==> config.mk <==
export PLATFORM = ihp-sg13g2
export DESIGN_NAME = load_store_unit
export DESIGN_NICKNAME = d
export VERILOG_FILES = /design/src/rtl/lsu_pkg.sv /design/src/rtl/lsu_byte_lane.sv /design/src/rtl/load_store_unit.sv
export SDC_FILE = /design/constraint.sdc
export NUM_CORES = 1
export LEC_CHECK = 0
export BUFFER_PORTS_ARGS = -buffer_cell sg13g2_buf_2
export CORE_AREA = 25 25 149 213
export DETAILED_ROUTE_END_ITERATION = 7
export DIE_AREA = 0 0 174 238
export PLACE_DENSITY_LB_ADDON = 0.25
export SLEW_MARGIN = 20
export SYNTH_ARGS = -nofsm -noshare
export SYNTH_HDL_FRONTEND = slang
export SYNTH_SLANG_ARGS = --single-unit
==> constraint.sdc <==
create_clock -name clk -period 1.34 [get_ports clk]
set_input_delay 0.201 -clock clk [delete_from_list [all_inputs] [get_ports clk]]
set_output_delay 0.201 -clock clk [all_outputs]
set_load 0.03 [all_outputs]
==> src/rtl/lsu_pkg.sv <==
// Shared definitions for the load/store unit: access sizes, FSM encoding and
// the helper that turns a byte offset and size into a lane bit position.
package lsu_pkg;

    localparam logic [1:0] SIZE_BYTE = 2'b00;
    localparam logic [1:0] SIZE_HALF = 2'b01;
    localparam logic [1:0] SIZE_WORD = 2'b10;
    localparam logic [1:0] SIZE_RSVD = 2'b11;

    typedef enum logic [2:0] {
        ST_IDLE,
        ST_FAULT,
        ST_LOAD,
        ST_RMW_RD,
        ST_STORE,
        ST_RESP
    } state_t;

    // Bit position of the addressed lane inside the little-endian word.
    function automatic logic [4:0] lane_shift(input logic [1:0] addr_lo,
                                              input logic [1:0] size);
        case (size)
            SIZE_BYTE: return {addr_lo, 3'b000};
            SIZE_HALF: return {addr_lo[1], 4'b0000};
            default:   return 5'd0;
        endcase
    endfunction

endpackage

==> src/rtl/lsu_byte_lane.sv <==
// Combinational lane logic: extracts and extends load data from a word, and
// merges sub-word store data into an existing word.
module lsu_byte_lane
    import lsu_pkg::*;
(
    input  logic [31:0] i_load_word,
    input  logic [31:0] i_old_word,
    input  logic [31:0] i_wdata,
    input  logic [1:0]  i_addr_lo,
    input  logic [1:0]  i_size,
    input  logic        i_unsigned,
    output logic [31:0] o_load_value,
    output logic [31:0] o_merged_word
);

    logic [4:0]  w_shift;
    logic [7:0]  w_byte;
    logic [15:0] w_half;
    logic [31:0] w_mask;

    assign w_shift = lane_shift(i_addr_lo, i_size);
    assign w_byte  = 8'(i_load_word >> w_shift);
    assign w_half  = 16'(i_load_word >> w_shift);

    // NOTE: every output of a combinational block gets a default first, so no path leaves it unassigned and no latch is inferred.
    always_comb begin
        o_load_value = i_load_word;
        w_mask       = 32'hFFFF_FFFF;
        case (i_size)
            SIZE_BYTE: begin
                o_load_value = {{24{w_byte[7] & ~i_unsigned}}, w_byte};
                w_mask       = 32'h0000_00FF << w_shift;
            end
            SIZE_HALF: begin
                o_load_value = {{16{w_half[15] & ~i_unsigned}}, w_half};
                w_mask       = 32'h0000_FFFF << w_shift;
            end
            default: ;
        endcase
    end

    // A word store uses an all-ones mask, so the merge degenerates to i_wdata.
    assign o_merged_word = (i_old_word & ~w_mask) | ((i_wdata << w_shift) & w_mask);

endmodule

==> src/rtl/load_store_unit.sv <==
// Load/store unit between the MEM stage and a word-only data memory; sub-word
// stores run as read-modify-write, faults complete without touching memory.
module load_store_unit
    import lsu_pkg::*;
#(
    parameter int unsigned MEM_WORDS   = 256,
    parameter bit          CHECK_RANGE = 1'b1
) (
    input  logic        clk,
    input  logic        reset,
    input  logic        req_valid,
    output logic        req_ready,
    input  logic        req_write,
    input  logic [1:0]  req_size,
    input  logic        req_unsigned,
    input  logic [31:0] req_address,
    input  logic [31:0] req_wdata,
    output logic        resp_valid,
    output logic [31:0] resp_rdata,
    output logic        resp_error,
    output logic        mem_read,
    output logic        mem_write,
    output logic [31:0] mem_address,
    output logic [31:0] mem_write_data,
    input  logic [31:0] mem_read_data
);

    localparam logic [32:0] BYTE_LIMIT = 33'(MEM_WORDS) << 2;

    state_t      r_state, w_next_state;
    logic [31:0] r_addr, r_wdata, r_word, r_resp_rdata;
    logic [1:0]  r_size;
    logic        r_unsigned, r_resp_error;
    logic        w_accept, w_fault, w_bad_align, w_out_of_range;
    logic [31:0] w_load_value, w_merged;

    always_comb begin
        case (req_size)
            SIZE_HALF: w_bad_align = req_address[0];
            SIZE_WORD: w_bad_align = |req_address[1:0];
            SIZE_RSVD: w_bad_align = 1'b1;
            default:   w_bad_align = 1'b0;
        endcase
    end

    assign w_out_of_range = CHECK_RANGE && ({1'b0, req_address} >= BYTE_LIMIT);
    assign w_fault        = w_bad_align || w_out_of_range;
    assign w_accept       = req_valid && req_ready;

    // NOTE: clocked state uses non-blocking assignments so every register samples pre-edge values.
    always_ff @(posedge clk) begin
        if (reset) r_state <= ST_IDLE;
        else       r_state <= w_next_state;
    end

    always_comb begin
        w_next_state = r_state;
        case (r_state)
            ST_IDLE: begin
                if (w_accept) begin
                    if (w_fault)                w_next_state = ST_FAULT;
                    else if (!req_write)        w_next_state = ST_LOAD;
                    else if (req_size == SIZE_WORD) w_next_state = ST_STORE;
                    else                        w_next_state = ST_RMW_RD;
                end
            end
            ST_LOAD:   w_next_state = ST_RESP;
            ST_RMW_RD: w_next_state = ST_STORE;
            ST_STORE:  w_next_state = ST_RESP;
            ST_FAULT:  w_next_state = ST_RESP;
            ST_RESP:   w_next_state = ST_IDLE;
            default:   w_next_state = ST_IDLE;
        endcase
    end

    // Reset gates the memory strobes combinationally so a reset in the
    // write cycle of a read-modify-write cancels that write.
    always_comb begin
        req_ready  = 1'b0;
        mem_read   = 1'b0;
        mem_write  = 1'b0;
        resp_valid = 1'b0;
        if (!reset) begin
            req_ready  = (r_state == ST_IDLE);
            mem_read   = (r_state == ST_LOAD) || (r_state == ST_RMW_RD);
            mem_write  = (r_state == ST_STORE);
            resp_valid = (r_state == ST_RESP);
        end
    end

    // NOTE: the request and RMW datapath registers have no reset; nothing reads them before an accept loads them.
    always_ff @(posedge clk) begin
        if (w_accept) begin
            r_addr     <= req_address;
            r_size     <= req_size;
            r_wdata    <= req_wdata;
            r_unsigned <= req_unsigned;
        end
        if (r_state == ST_RMW_RD) r_word <= mem_read_data;
    end

    always_ff @(posedge clk) begin
        if (reset) begin
            r_resp_rdata <= '0;
            r_resp_error <= 1'b0;
        end else begin
            case (r_state)
                ST_LOAD: begin
                    r_resp_rdata <= w_load_value;
                    r_resp_error <= 1'b0;
                end
                ST_STORE: begin
                    r_resp_rdata <= '0;
                    r_resp_error <= 1'b0;
                end
                ST_FAULT: begin
                    r_resp_rdata <= '0;
                    r_resp_error <= 1'b1;
                end
                default: ;
            endcase
        end
    end

    lsu_byte_lane u_lane (
        .i_load_word   (mem_read_data),
        .i_old_word    (r_word),
        .i_wdata       (r_wdata),
        .i_addr_lo     (r_addr[1:0]),
        .i_size        (r_size),
        .i_unsigned    (r_unsigned),
        .o_load_value  (w_load_value),
        .o_merged_word (w_merged)
    );

    assign mem_address    = {r_addr[31:2], 2'b00};
    assign mem_write_data = w_merged;
    assign resp_rdata     = r_resp_rdata;
    assign resp_error     = r_resp_error;

endmodule

Word level (Yosys, flattened, before mapping)
Index checks and enable logic that the tools add are counted.
W data, S select, Z words.
{ "op_classes": {"eq_ne": 10, "bitwise": 7, "n_reduce_logical": 11, "magnitude_cmp": 1, "shift": 4, "n_mux": 15} }
{ "ops": {"columns": ["op", "n"], "rows": [
  ["$pmux W32 S2", 3],
  ["$and A32 B32 Y32", 2],
  ["$ge A32 B11 Y1 const B", 1],
  ["$not A32 Y32", 1],
  ["$or A32 B32 Y32", 1],
  ["$shl A16 B5 Y32 const A", 1],
  ["$shl A32 B5 Y32", 1],
  ["$shl A8 B5 Y32 const A", 1],
  ["$shr A32 B5 Y16", 1],
  ["$mux W3", 4],
  ["$pmux W5 S2", 1],
  ["$pmux W3 S3", 1],
  ["$eq A3 B2 Y1 const B", 2],
  ["$eq A3 B3 Y1 const B", 2],
  ["$reduce_or A2 Y1", 3],
  ["$eq A2 B1 Y1 const B", 2],
  ["$eq A2 B2 Y1 const B", 2],
  ["$mux W1", 4],
  ["$reduce_bool A2 Y1", 2],
  ["$eq A3 B1 Y1 const B", 1],
  ["$logic_not A3 Y1", 1],
  ["$pmux W1 S3", 1],
  ["$reduce_or A3 Y1", 1],
  ["$and A1 B1 Y1", 2],
  ["other kinds (6)", 7]
]} }
{ "totals": {"regBits": 135, "elab_cells": 56, "inputBits": 103, "output_inout_bits": 101} }

Logic depth before layout (Yosys ltp)
Gate-level depths: netlist (run 1).
{ "depth": {"word_depth": 7, "mapped_depth": 9, "depth_no_buf": 5} }

Hierarchy
From an unflattened synthesis (run 1), not the netlist that was laid out.
{ "unflattened": {"cells_unflattened": 599, "hier_area_um2": 12350.9} }
{ "modules_own_cells": {"columns": ["mod", "seq_area_each_um2", "area_each_um2", "instances", "cells_each"], "rows": [
  ["load_store_unit", 6613.5, 9885.5, 1, 401],
  ["lsu_byte_lane", 0.0, 2465.5, 1, 198]
]} }

Worst setup path after synthesis (run 1)
No wires, ideal clock.
{ "synth_path": {"kind": "register to output", "start": "register r_size[0]", "end": "output port mem_write_data[29]", "arrival_time_ps": 1117, "t_required_ps": 1139, "path_slack_ps": 22, "path_stages_with_launch": 10, "n_path_buf": 4, "cell_sequence": "dfrbpq_1 buf_4 nand2b_1 buf_4 o21ai_1 buf_2 buf_2 or2_1 o21ai_1 o21ai_1"} }
{ "synth_between": {"elab_chain_len": 7, "word_cells_on_any_way": 11, "cone_classes": "1 x eq/ne; 3 x shift; 2 x mux; 4 x bitwise; 1 x reduce/logical"} }
{ "synth_lines": {"columns": ["element", "line", "text"], "rows": [
  ["from (decl)", "load_store_unit.sv:32", "logic [1:0] r_size;"],
  ["from (signal assigned)", "load_store_unit.sv:95", "r_size <= req_size;"],
  ["$eq A2 B1 Y1 / $logic_not A2 Y1 (equally long branches)", "lsu_pkg.sv:22, lsu_byte_lane.sv:29", null],
  ["$pmux W5 S2", "lsu_pkg.sv:22", "case (size)"],
  ["$shl A16 B5 Y32 / $shl A8 B5 Y32 (equally long branches)", "lsu_byte_lane.sv:36, lsu_byte_lane.sv:32", null],
  ["$pmux W32 S2", "lsu_byte_lane.sv:29", "case (i_size)"],
  ["$not A32 Y32", "lsu_byte_lane.sv:43", "assign o_merged_word = (i_old_word & ~w_mask) | ((i_wdata << w_shift) & w_mask);"],
  ["$and A32 B32 Y32", "lsu_byte_lane.sv:43", null],
  ["$or A32 B32 Y32 *", "lsu_byte_lane.sv:43", null],
  ["to (decl)", "load_store_unit.sv:24", "output logic [31:0] mem_write_data,"]
]} }
Every way passes the cells marked *; elsewhere a longest branch is shown, timed or not.

Worst setup path in the final report (run 1)
Ends and elaborated chain as after synthesis.

==> results of run 1 <==
==> kinds of logic (layout without fill, tap and decap cells) <==
group                  count (synthesis)  in the layout  share of synthesized area
flip-flops                           135            135                      0.555
other                                  2            137                    0.00122
multiplexers                         128            128                      0.207
buffers and inverters                 92            345                     0.0707
AND/OR/NAND/NOR                      125            125                     0.0896
AO/OA/AOI/OAI                         90             90                     0.0753
XOR/XNOR                               1              1                    0.00122
==> power groups by stage <==
stage | combinational (W) | clock (W) | sequential [W]
2_1_floorplan | 0.00215 | 0 | 0.00633
3_3_place_gp | 0.00296 | 0 | 0.00644
3_5_place_dp | 0.00301 | 0 | 0.00647
4_1_cts | 0.00324 | 0.00503 | 0.00644
5_1_grt | 0.00353 | 0.00523 | 0.00649
6_report | 0.00332 | 0.00500 | 0.00643
==> placed cells by master (no fill, tap or decap), drive strengths merged <==
| cell | n |
|---|---|
| inv | 23 |
| dlygate4sd3 | 1 |
| mux2 | 121 |
| tielo | 2 |
| a21oi | 15 |
| and2 | 14 |
| nand2 | 56 |
| and4 | 1 |
| dfrbpq | 135 |
| buf | 321 |
| nor2b | 3 |
| nor3 | 5 |
| or2 | 8 |
| a22oi | 31 |
| mux4 | 7 |
| tiehi | 135 |
| nor2 | 10 |
| nand4 | 3 |
| xor2 | 1 |
| o21ai | 39 |
| nand3 | 12 |
| a221oi | 4 |
| nand2b | 4 |
| a21o | 1 |
| nor4 | 9 |
==> per-stage QoR <==
step	total power (W)	std cells	setup slack [ns]	cell area, sq um
2_1_floorplan	0.00849	708	0.0220	12900
3_3_place_gp	0.00940	896	0.0547	14500
3_5_place_dp	0.00947	896	0.00271	14500
4_1_cts	0.0147	957	-0.312	16300
5_1_grt	0.0153	961	-0.360	16400
6_report	0.0148	961	-0.270	16400
==> timing repair <==
item | in CTS | in global routing
hold buffers | 0 | 1
resized for setup | 42 | 16
pin swaps | 14 | 16
setup endpoints to repair | 34 | 58
endpoints found under the hold margin | 0 | 1
setup buffers | 6 | 5
==> sequential cells by signal, indices dropped and copies added (netlist names) <==
name,flops
r_addr,32
r_wdata,32
r_word,32
resp_rdata,32
r_state,3
r_size,2
r_unsigned,1
resp_error,1
==> metal layers <==
metal,vias up,wire length (um),GRT usage
Metal2,2587,16400,0.255
Metal1,2749,-,-
Metal5,-,4,0
Metal3,171,12600,0.141
Metal4,2,1190,0.00253
==> final cells by class <==
class | instances | share of cell area
Sequential cell | 135 | 0.405
Multi-Input combinational cell | 344 | 0.277
Clock buffer | 49 | 0.0919
Timing Repair Buffer | 273 | 0.158
Inverter | 16 | 0.00532
Clock inverter | 7 | 0.00233
Tie cell | 137 | 0.0608
==> final timing paths <==
kind	from	endpoint	depth (start not counted)
setup / recovery	r_size[0]	mem_write_data[29]	7
setup reg to reg	r_size[0]	resp_rdata[22]	8
hold reg to reg	r_word[7]	r_word[7]	2
hold / removal	reset	resp_error	2
==> worst max-delay path, cell delays in order (launching register included) <==
cell	delay, ns
dfrbpq_2	0.18
nand2b_2	0.13
nor2_2	0.09
buf_8	0.11
mux2_1	0.18
o21ai_1	0.14
o21ai_1	0.09
buf_2	0.12
==> results.sh, run 1 <==
export IMPL_area_growth_syn_to_layout_pct=37.4
export IMPL_status="finished with violations"
export IMPL_holdWs_ns=0.0200
export IMPL_finalMaxSlewViolations=0
export IMPL_yosysUniqueCellTypes=29
export IMPL_design_die_area_sq_mm=0.0414
export IMPL_synthTopCellsByCount="dfrbpq_1 (135), mux2_1 (121), nand2_1 (56), buf_1 (44), o21ai_1 (39)"
export IMPL_rsz0062_at_grt="true"
export IMPL_hp_class="primary input to flop"
export IMPL_fin_util=0.716
export IMPL_grt_max_degree=17
export IMPL_clockPowerShare=0.339
export IMPL_grt_pass1_wl_um=44200
export IMPL_syn_area_sq_mm=0.0119
export IMPL_die_x_um=174
export IMPL_first_pass_iters=4
export IMPL_yosys_top_cells_area="dfrbpq_1 (56%), mux2_1 (18%), nand2_1 (3.4%)"
export IMPL_overflow=0
export IMPL_tightest_slew_ns=0.260
export IMPL_violations="max-fanout violations, negative setup slack"
export IMPL_drtAntennaViolNets=0
export IMPL_drc=0
export IMPL_hold_violations=0
export IMPL_syn_inst=573
export IMPL_setup_viol=32
export IMPL_slew_headroom=0.896
export IMPL_antenna_found_initial=0
export IMPL_cts_sinks=135
export IMPL_initialDrtViolationCount=352
export IMPL_core_area_sq_mm=0.0228
export IMPL_yosysSeqAreaShare=0.555
export IMPL_power_switching_w=0.00352
export IMPL_drive_above_1_share=0.314
export IMPL_num_fill_cells=1002
export IMPL_critPathKind="flop to output pin"
export IMPL_fanout_violations=1
export IMPL_die_y_um=238
export IMPL_io_buffers=201
export IMPL_multiInputGateArea_sq_mm=0.00453
export IMPL_yosys_area_top_type_share=0.555
export IMPL_wl_per_cell_um=31.4
export IMPL_grt_pass1_vias=5752
export IMPL_wl_um=30200
export IMPL_layout_min_cycle_time_ns=1.61
export IMPL_cts_tree="built"
export IMPL_yosys_area_top_type="dfrbpq_1"
export IMPL_clk_pin_slew_ns=0.03
export IMPL_synth_ff_type="dfrbpq_1"
export IMPL_ys_ff_latch=135
export IMPL_hpwl_um=24600
export IMPL_cp_max_fo=8
export IMPL_skew_ns=0.0106
export IMPL_fin_tns_setup_ns=-6.02
export IMPL_power_density_mw_per_mm2=902
export IMPL_syn_area_per_cell_sq_um=20.8
export IMPL_nWellTaps=0
export IMPL_finalWeightedCongestion=0.583
export IMPL_cp_start_kind="flop"
export IMPL_cts_buffer_depth=3
export IMPL_fmax_ghz=0.621
export IMPL_yosysMostFrequentCell="dfrbpq_1"
export IMPL_arrival_ns=1.41
export IMPL_fin_crit_sh=1.20
export IMPL_p_leak_nw=546
export IMPL_p_comb_frac=0.225
export IMPL_final_setup_worst_slack_ns=-0.270
export IMPL_diodes=0
export IMPL_ios=204
export IMPL_dr_total_vias=5509
export IMPL_start_util=0.521
export IMPL_cts_root_buffer="buf_8"
export IMPL_end_kind="output pin"
export IMPL_seqPwrFrac=0.436
export IMPL_clk_latency_ns=0.37
export IMPL_htreeDepth=5
export IMPL_nets=1059
export IMPL_peakVddDrop_uv=28000
export IMPL_crit_required_ns=1.14
export IMPL_regArea_sq_mm=0.00662
export IMPL_numCtsBuffers=49
export IMPL_vias_per_cell=5.73
export IMPL_synth_warnings=1
export IMPL_drv_cap=0
export IMPL_gr_usage_all_layers=0.0964
export IMPL_num_rows=49
export IMPL_switching_share=0.239
export IMPL_r2r_setup_slack_ns=0.09
export IMPL_internal_power_w=0.0112
Power figures use the tool's default switching activity.
==> run 2: changes to the inputs <==
clock period = 1.5 ns   (was 1.34 ns; I/O delays follow)
==> results.sh, run 2 (synthesis gave the netlist of run 1 again) <==
export IMPL_io_buffers=201
export IMPL_most_common_layout_cells="buf_2 (196), tiehi (135), dfrbpq_1 (132), mux2_1 (119), nand2_1 (55)"
export IMPL_drive_above_1_share=0.299
export IMPL_cts_sinks=135
export IMPL_grt_pass1_vias=5623
export IMPL_drv_cap=0
export IMPL_drc=0
export IMPL_holdWs_ns=0.0440
export IMPL_end_kind="output pin"
export IMPL_critPathKind="flop to output pin"
export IMPL_final_setup_worst_slack_ns=-0.116
export IMPL_clk_pin_slew_ns=0.02
export IMPL_cts_buffer_depth=3
export IMPL_hpwl_um=24500
export IMPL_fmax_ghz=0.619
export IMPL_fin_crit_sh=1.08
export IMPL_overflow=0
export IMPL_core_area_sq_mm=0.0228
export IMPL_ios=204
export IMPL_nets=1056
export IMPL_dp_slack_ns=0.136
export IMPL_min_delay_start="reset"
export IMPL_tightest_slew_ns=0.370
export IMPL_status="finished with violations"
export IMPL_cp_slowest_cell="dfrbpq_1"
export IMPL_finalWeightedCongestion=0.581
export IMPL_gr_usage_all_layers=0.0946
export IMPL_grt_max_degree=17
export IMPL_nWellTaps=0
export IMPL_p_leak_nw=548
export IMPL_arrival_ns=1.39
export IMPL_die_x_um=174
export IMPL_cts_root_buffer="buf_8"
export IMPL_layout_commonest_cell="buf_2"
export IMPL_peakVddDrop_uv=14900
export IMPL_dr_total_vias=5542
export IMPL_numCtsBuffers=49
export IMPL_initialDrtViolationCount=330
export IMPL_multiInputGateArea_sq_mm=0.00448
export IMPL_finalMaxSlewViolations=0
export IMPL_diodes=0
export IMPL_grt_pass1_wl_um=43300
export IMPL_crit_buf_inv=2
export IMPL_rr_worst_depth=8
export IMPL_design_die_area_sq_mm=0.0414
export IMPL_worstPathCellList="nand2b_2, o21ai_1, buf_4, or2_1, o21ai_1, o21ai_1, buf_2"
export IMPL_htreeDepth=5
export IMPL_crit_top_cell="o21ai_1"
export IMPL_drtAntennaViolNets=0
export IMPL_first_pass_iters=4
export IMPL_timing_rr_start="r_size[0]"
export IMPL_cp_max_fo=8
export IMPL_r2r_setup_slack_ns=0.15
export IMPL_vias_per_cell=5.78
export IMPL_wl_per_cell_um=31.3
export IMPL_cp_top_family="compound AO/OA/AOI/OAI gates"
export IMPL_cp_start_kind="flop"
export IMPL_layout_min_cycle_time_ns=1.62
export IMPL_start_util=0.521
export IMPL_num_fill_cells=994
export IMPL_fin_tns_setup_ns=-1.63
export IMPL_setup_viol=25
export IMPL_crit_required_ns=1.27
export IMPL_clk_latency_ns=0.36
export IMPL_wl_um=29900
export IMPL_hold_violations=0
export IMPL_skew_ns=0.00631
export IMPL_area_growth_syn_to_layout_pct=36.7
export IMPL_fanout_violations=1
export IMPL_rsz0062_at_grt="true"
export IMPL_regArea_sq_mm=0.00662
export IMPL_die_y_um=238
export IMPL_violations="max-fanout violations, negative setup slack"
export IMPL_antenna_found_initial=0
export IMPL_power_density_mw_per_mm2=806
export IMPL_cts_tree="built"
export IMPL_r2r_end="resp_rdata[17]"
export IMPL_worstHoldPathCells=2
export IMPL_num_rows=49
export IMPL_hp_class="primary input to flop"
export IMPL_holdPathEnd="resp_error"
export IMPL_fin_util=0.713
export IMPL_crit_path_max_incr_delay_ns=0.17
export IMPL_slew_headroom=0.852
run 2: layer usage:
layer,up-vias,wire length (um),GRT usage
Metal1,2742,-,-
Metal2,2594,15900,0.248
Metal3,206,12700,0.139
Metal4,0,1360,0.00327
Metal5,-,0,0
run 2: layout make-up:
type | count | share of cell area
timing repair buffer | 270 | 0.158
clock buffer | 49 | 0.0924
tie | 137 | 0.0611
sequential | 135 | 0.406
clock inverter | 7 | 0.00234
multi-input combinational | 344 | 0.275
inverter | 16 | 0.00535
run 2: how the worst max path moves through the flow:
stage	startpoint	to	slack, ns	cells after the start
finish	r_size[0]	mem_write_data[26]	-0.12	7
global route	r_size[0]	mem_write_data[26]	-0.21	7
CTS	r_size[0]	mem_write_data[29]	-0.16	7
detailed placement	r_addr[0]	mem_write_data[3]	0.14	6
global placement	r_size[1]	mem_write_data[27]	0.19	6
floorplan	r_size[0]	mem_write_data[29]	0.16	9
run 2: worst register-to-register path: cells and delay by family, from the launching register on:
family | cells | stage delay [ns]
compound gates | 2 | 0.35
buf+inv | 3 | 0.38
flops | 1 | 0.17
simple gates | 3 | 0.31
run 2: timing repair:
item                       in CTS  in global routing
setup buffers                  13                  5
hold buffers                    0                  0
pin swaps                       6                 10
setup endpoints to repair      32                 39
resized for setup              36                 14
run 2: power breakdown:
group	switching, W	internal [W]
clock	0.00130	0.00317
combinational	0.00159	0.00134
sequential	0.000231	0.00551
run 2: through the flow:
stage	instances	total power, W	area (sq um)
after floorplan	708	0.00758	12900
after global placement	888	0.00838	14400
after detailed placement	888	0.00844	14400
after CTS	957	0.0131	16200
after global routing	958	0.0136	16300
final	958	0.0131	16300
==> run 3: changes to the inputs <==
PLACE_DENSITY = 0.81   (was not set)
PLACE_DENSITY_LB_ADDON = not set   (was 0.25)
==> results.sh, run 3 (synthesis gave the netlist of run 1 again) <==
export IMPL_grt_busiest_layer="Metal2"
export IMPL_clk_pin_slew_ns=0.02
export IMPL_die_x_um=174
export IMPL_globalRoutemetal2Util=0.254
export IMPL_io_buffers=201
export IMPL_slew_headroom=0.844
export IMPL_final_setup_worst_slack_ns=-0.165
export IMPL_place_inst=890
export IMPL_wl_um=31000
export IMPL_nWellTaps=0
export IMPL_grt_pass1_wl_um=42900
export IMPL_drtAntennaViolNets=0
export IMPL_layout_min_cycle_time_ns=1.66
export IMPL_nets=1079
export IMPL_diodes=0
export IMPL_hold_violations=0
export IMPL_cp_top_family="buffers and inverters"
export IMPL_p_leak_nw=540
export IMPL_fin_util=0.724
export IMPL_num_fill_cells=979
export IMPL_htreeDepth=5
export IMPL_area_growth_syn_to_layout_pct=38.9
export IMPL_design_die_area_sq_mm=0.0414
export IMPL_r2r_setup_slack_ns=-0.15
export IMPL_clk_latency_ns=0.38
export IMPL_finalMaxSlewViolations=0
export IMPL_vias_per_cell=5.70
export IMPL_fanout_violations=1
export IMPL_crit_top_cell="o21ai_1"
export IMPL_dr_total_vias=5594
export IMPL_end_kind="output pin"
export IMPL_rsz0062_at_grt="true"
export IMPL_die_y_um=238
export IMPL_initialDrtViolationCount=390
export IMPL_tightest_slew_ns=0.392
export IMPL_skew_ns=0.0190
export IMPL_grt_pass1_vias=5465
export IMPL_regArea_sq_mm=0.00662
export IMPL_violations="max-fanout violations, negative setup slack"
export IMPL_cp_slowest_cell="dfrbpq_2"
export IMPL_cp_max_fo=7
export IMPL_antenna_found_initial=0
export IMPL_grt_max_degree=17
export IMPL_arrival_ns=1.44
export IMPL_grtUsagemetal3=0.138
export IMPL_worstPathCellList="nand2b_2, o21ai_1, buf_2, buf_8, or2_1, o21ai_1, o21ai_1, buf_2"
export IMPL_multiInputGateArea_sq_mm=0.00451
export IMPL_start_util=0.521
export IMPL_setup_viol=39
export IMPL_overflow=0
export IMPL_fin_cells=981
export IMPL_critPathKind="flop to output pin"
export IMPL_cts_root_buffer="buf_8"
export IMPL_power_density_mw_per_mm2=805
export IMPL_cts_sinks=135
export IMPL_wl_per_cell_um=31.6
export IMPL_status="finished with violations"
export IMPL_grtUsagemetal4=0.00263
export IMPL_crit_required_ns=1.27
export IMPL_first_pass_iters=4
export IMPL_finalWeightedCongestion=0.590
export IMPL_cts_tree="built"
export IMPL_crit_buf_inv=3
export IMPL_cts_hold_buf=0
export IMPL_drive_above_1_share=0.300
export IMPL_hpwl_um=23800
export IMPL_numCtsBuffers=49
export IMPL_crit_path_max_incr_delay_ns=0.21
export IMPL_layout_commonest_cell="buf_2"
export IMPL_hp_class="primary input to flop"
export IMPL_design_power_total_w=0.0133
export IMPL_ios=204
export IMPL_core_area_sq_mm=0.0228
export IMPL_cts_buffer_depth=3
export IMPL_fin_crit_sh=1.11
export IMPL_num_rows=49
export IMPL_gr_usage_all_layers=0.0955
export IMPL_drv_cap=0
export IMPL_cp_start_kind="flop"
export IMPL_fin_tns_setup_ns=-3.48
export IMPL_peakVddDrop_uv=26000
export IMPL_fmax_ghz=0.601
export IMPL_drc=0
export IMPL_most_common_layout_cells="buf_2 (198), tiehi (135), dfrbpq_1 (131), mux2_1 (120), buf_1 (70)"
[run 3: cell types whose count changed in the layout (fill, tap and decap cells not counted), sizes merged]
cell / before / now
buf: 319 / 342
[run 3: power by group]
group	internal [W]	switching [W]
registers	0.00551	0.000264
clock network	0.00317	0.00131
logic	0.00145	0.00162
total	0.0101	0.00320
[run 3: routing by layer]
layer   vias up  wire length, um
Metal1     2787                -
Metal2     2595            16900
Metal3      209            12500
Metal4        3             1610
Metal5        -               10
[run 3: what timing repair did]
item,4_1_cts,5_1_grt
setup buffers,16,46
resized for setup,31,28
setup endpoints to repair,32,40
pin swaps,4,15
endpoints found under the hold margin,0,0
[run 3: worst paths after layout]
| path | cells past startpoint | start | endpoint |
|---|---|---|---|
| max | 8 | r_size[1] | mem_write_data[26] |
| min reg2reg | 2 | r_word[31] | r_word[31] |
| min | 2 | req_wdata[3] | r_wdata[3] |
| max reg2reg | 16 | r_size[0] | resp_rdata[5] |
[run 3: worst reg2reg max path, stage delays in order, from the launching register on]
cell and delay [ns]:
dfrbpq_2 0.18, nand2b_2 0.13, nor2_2 0.11, buf_1 0.10, buf_1 0.07, buf_1 0.06, buf_1 0.07, buf_1 0.07
buf_1 0.08, buf_1 0.08, buf_1 0.07, buf_1 0.06, buf_2 0.08, buf_8 0.08, mux4_1 0.13, a22oi_1 0.12
inv_1 0.05
[run 3: metrics by stage]
step	setup WS [ns]	hold WS (ns)	cell area, sq um
CTS	-0.122	0.0201	16200
global route	-0.311	-0.0116	16500
global placement	0.180	0.276	14400
detailed placement	0.110	0.286	14400
floorplan	0.158	0.263	12900
finish	-0.165	0.0419	16500
[run 3: area by class of cell]
class | count | area share
multi-input cells | 344 | 0.273
clock inverters | 7 | 0.00230
flip-flops and latches | 135 | 0.400
clock buffers | 49 | 0.0909
inverters | 16 | 0.00526
repair buffers | 293 | 0.168
tie cells | 137 | 0.0601
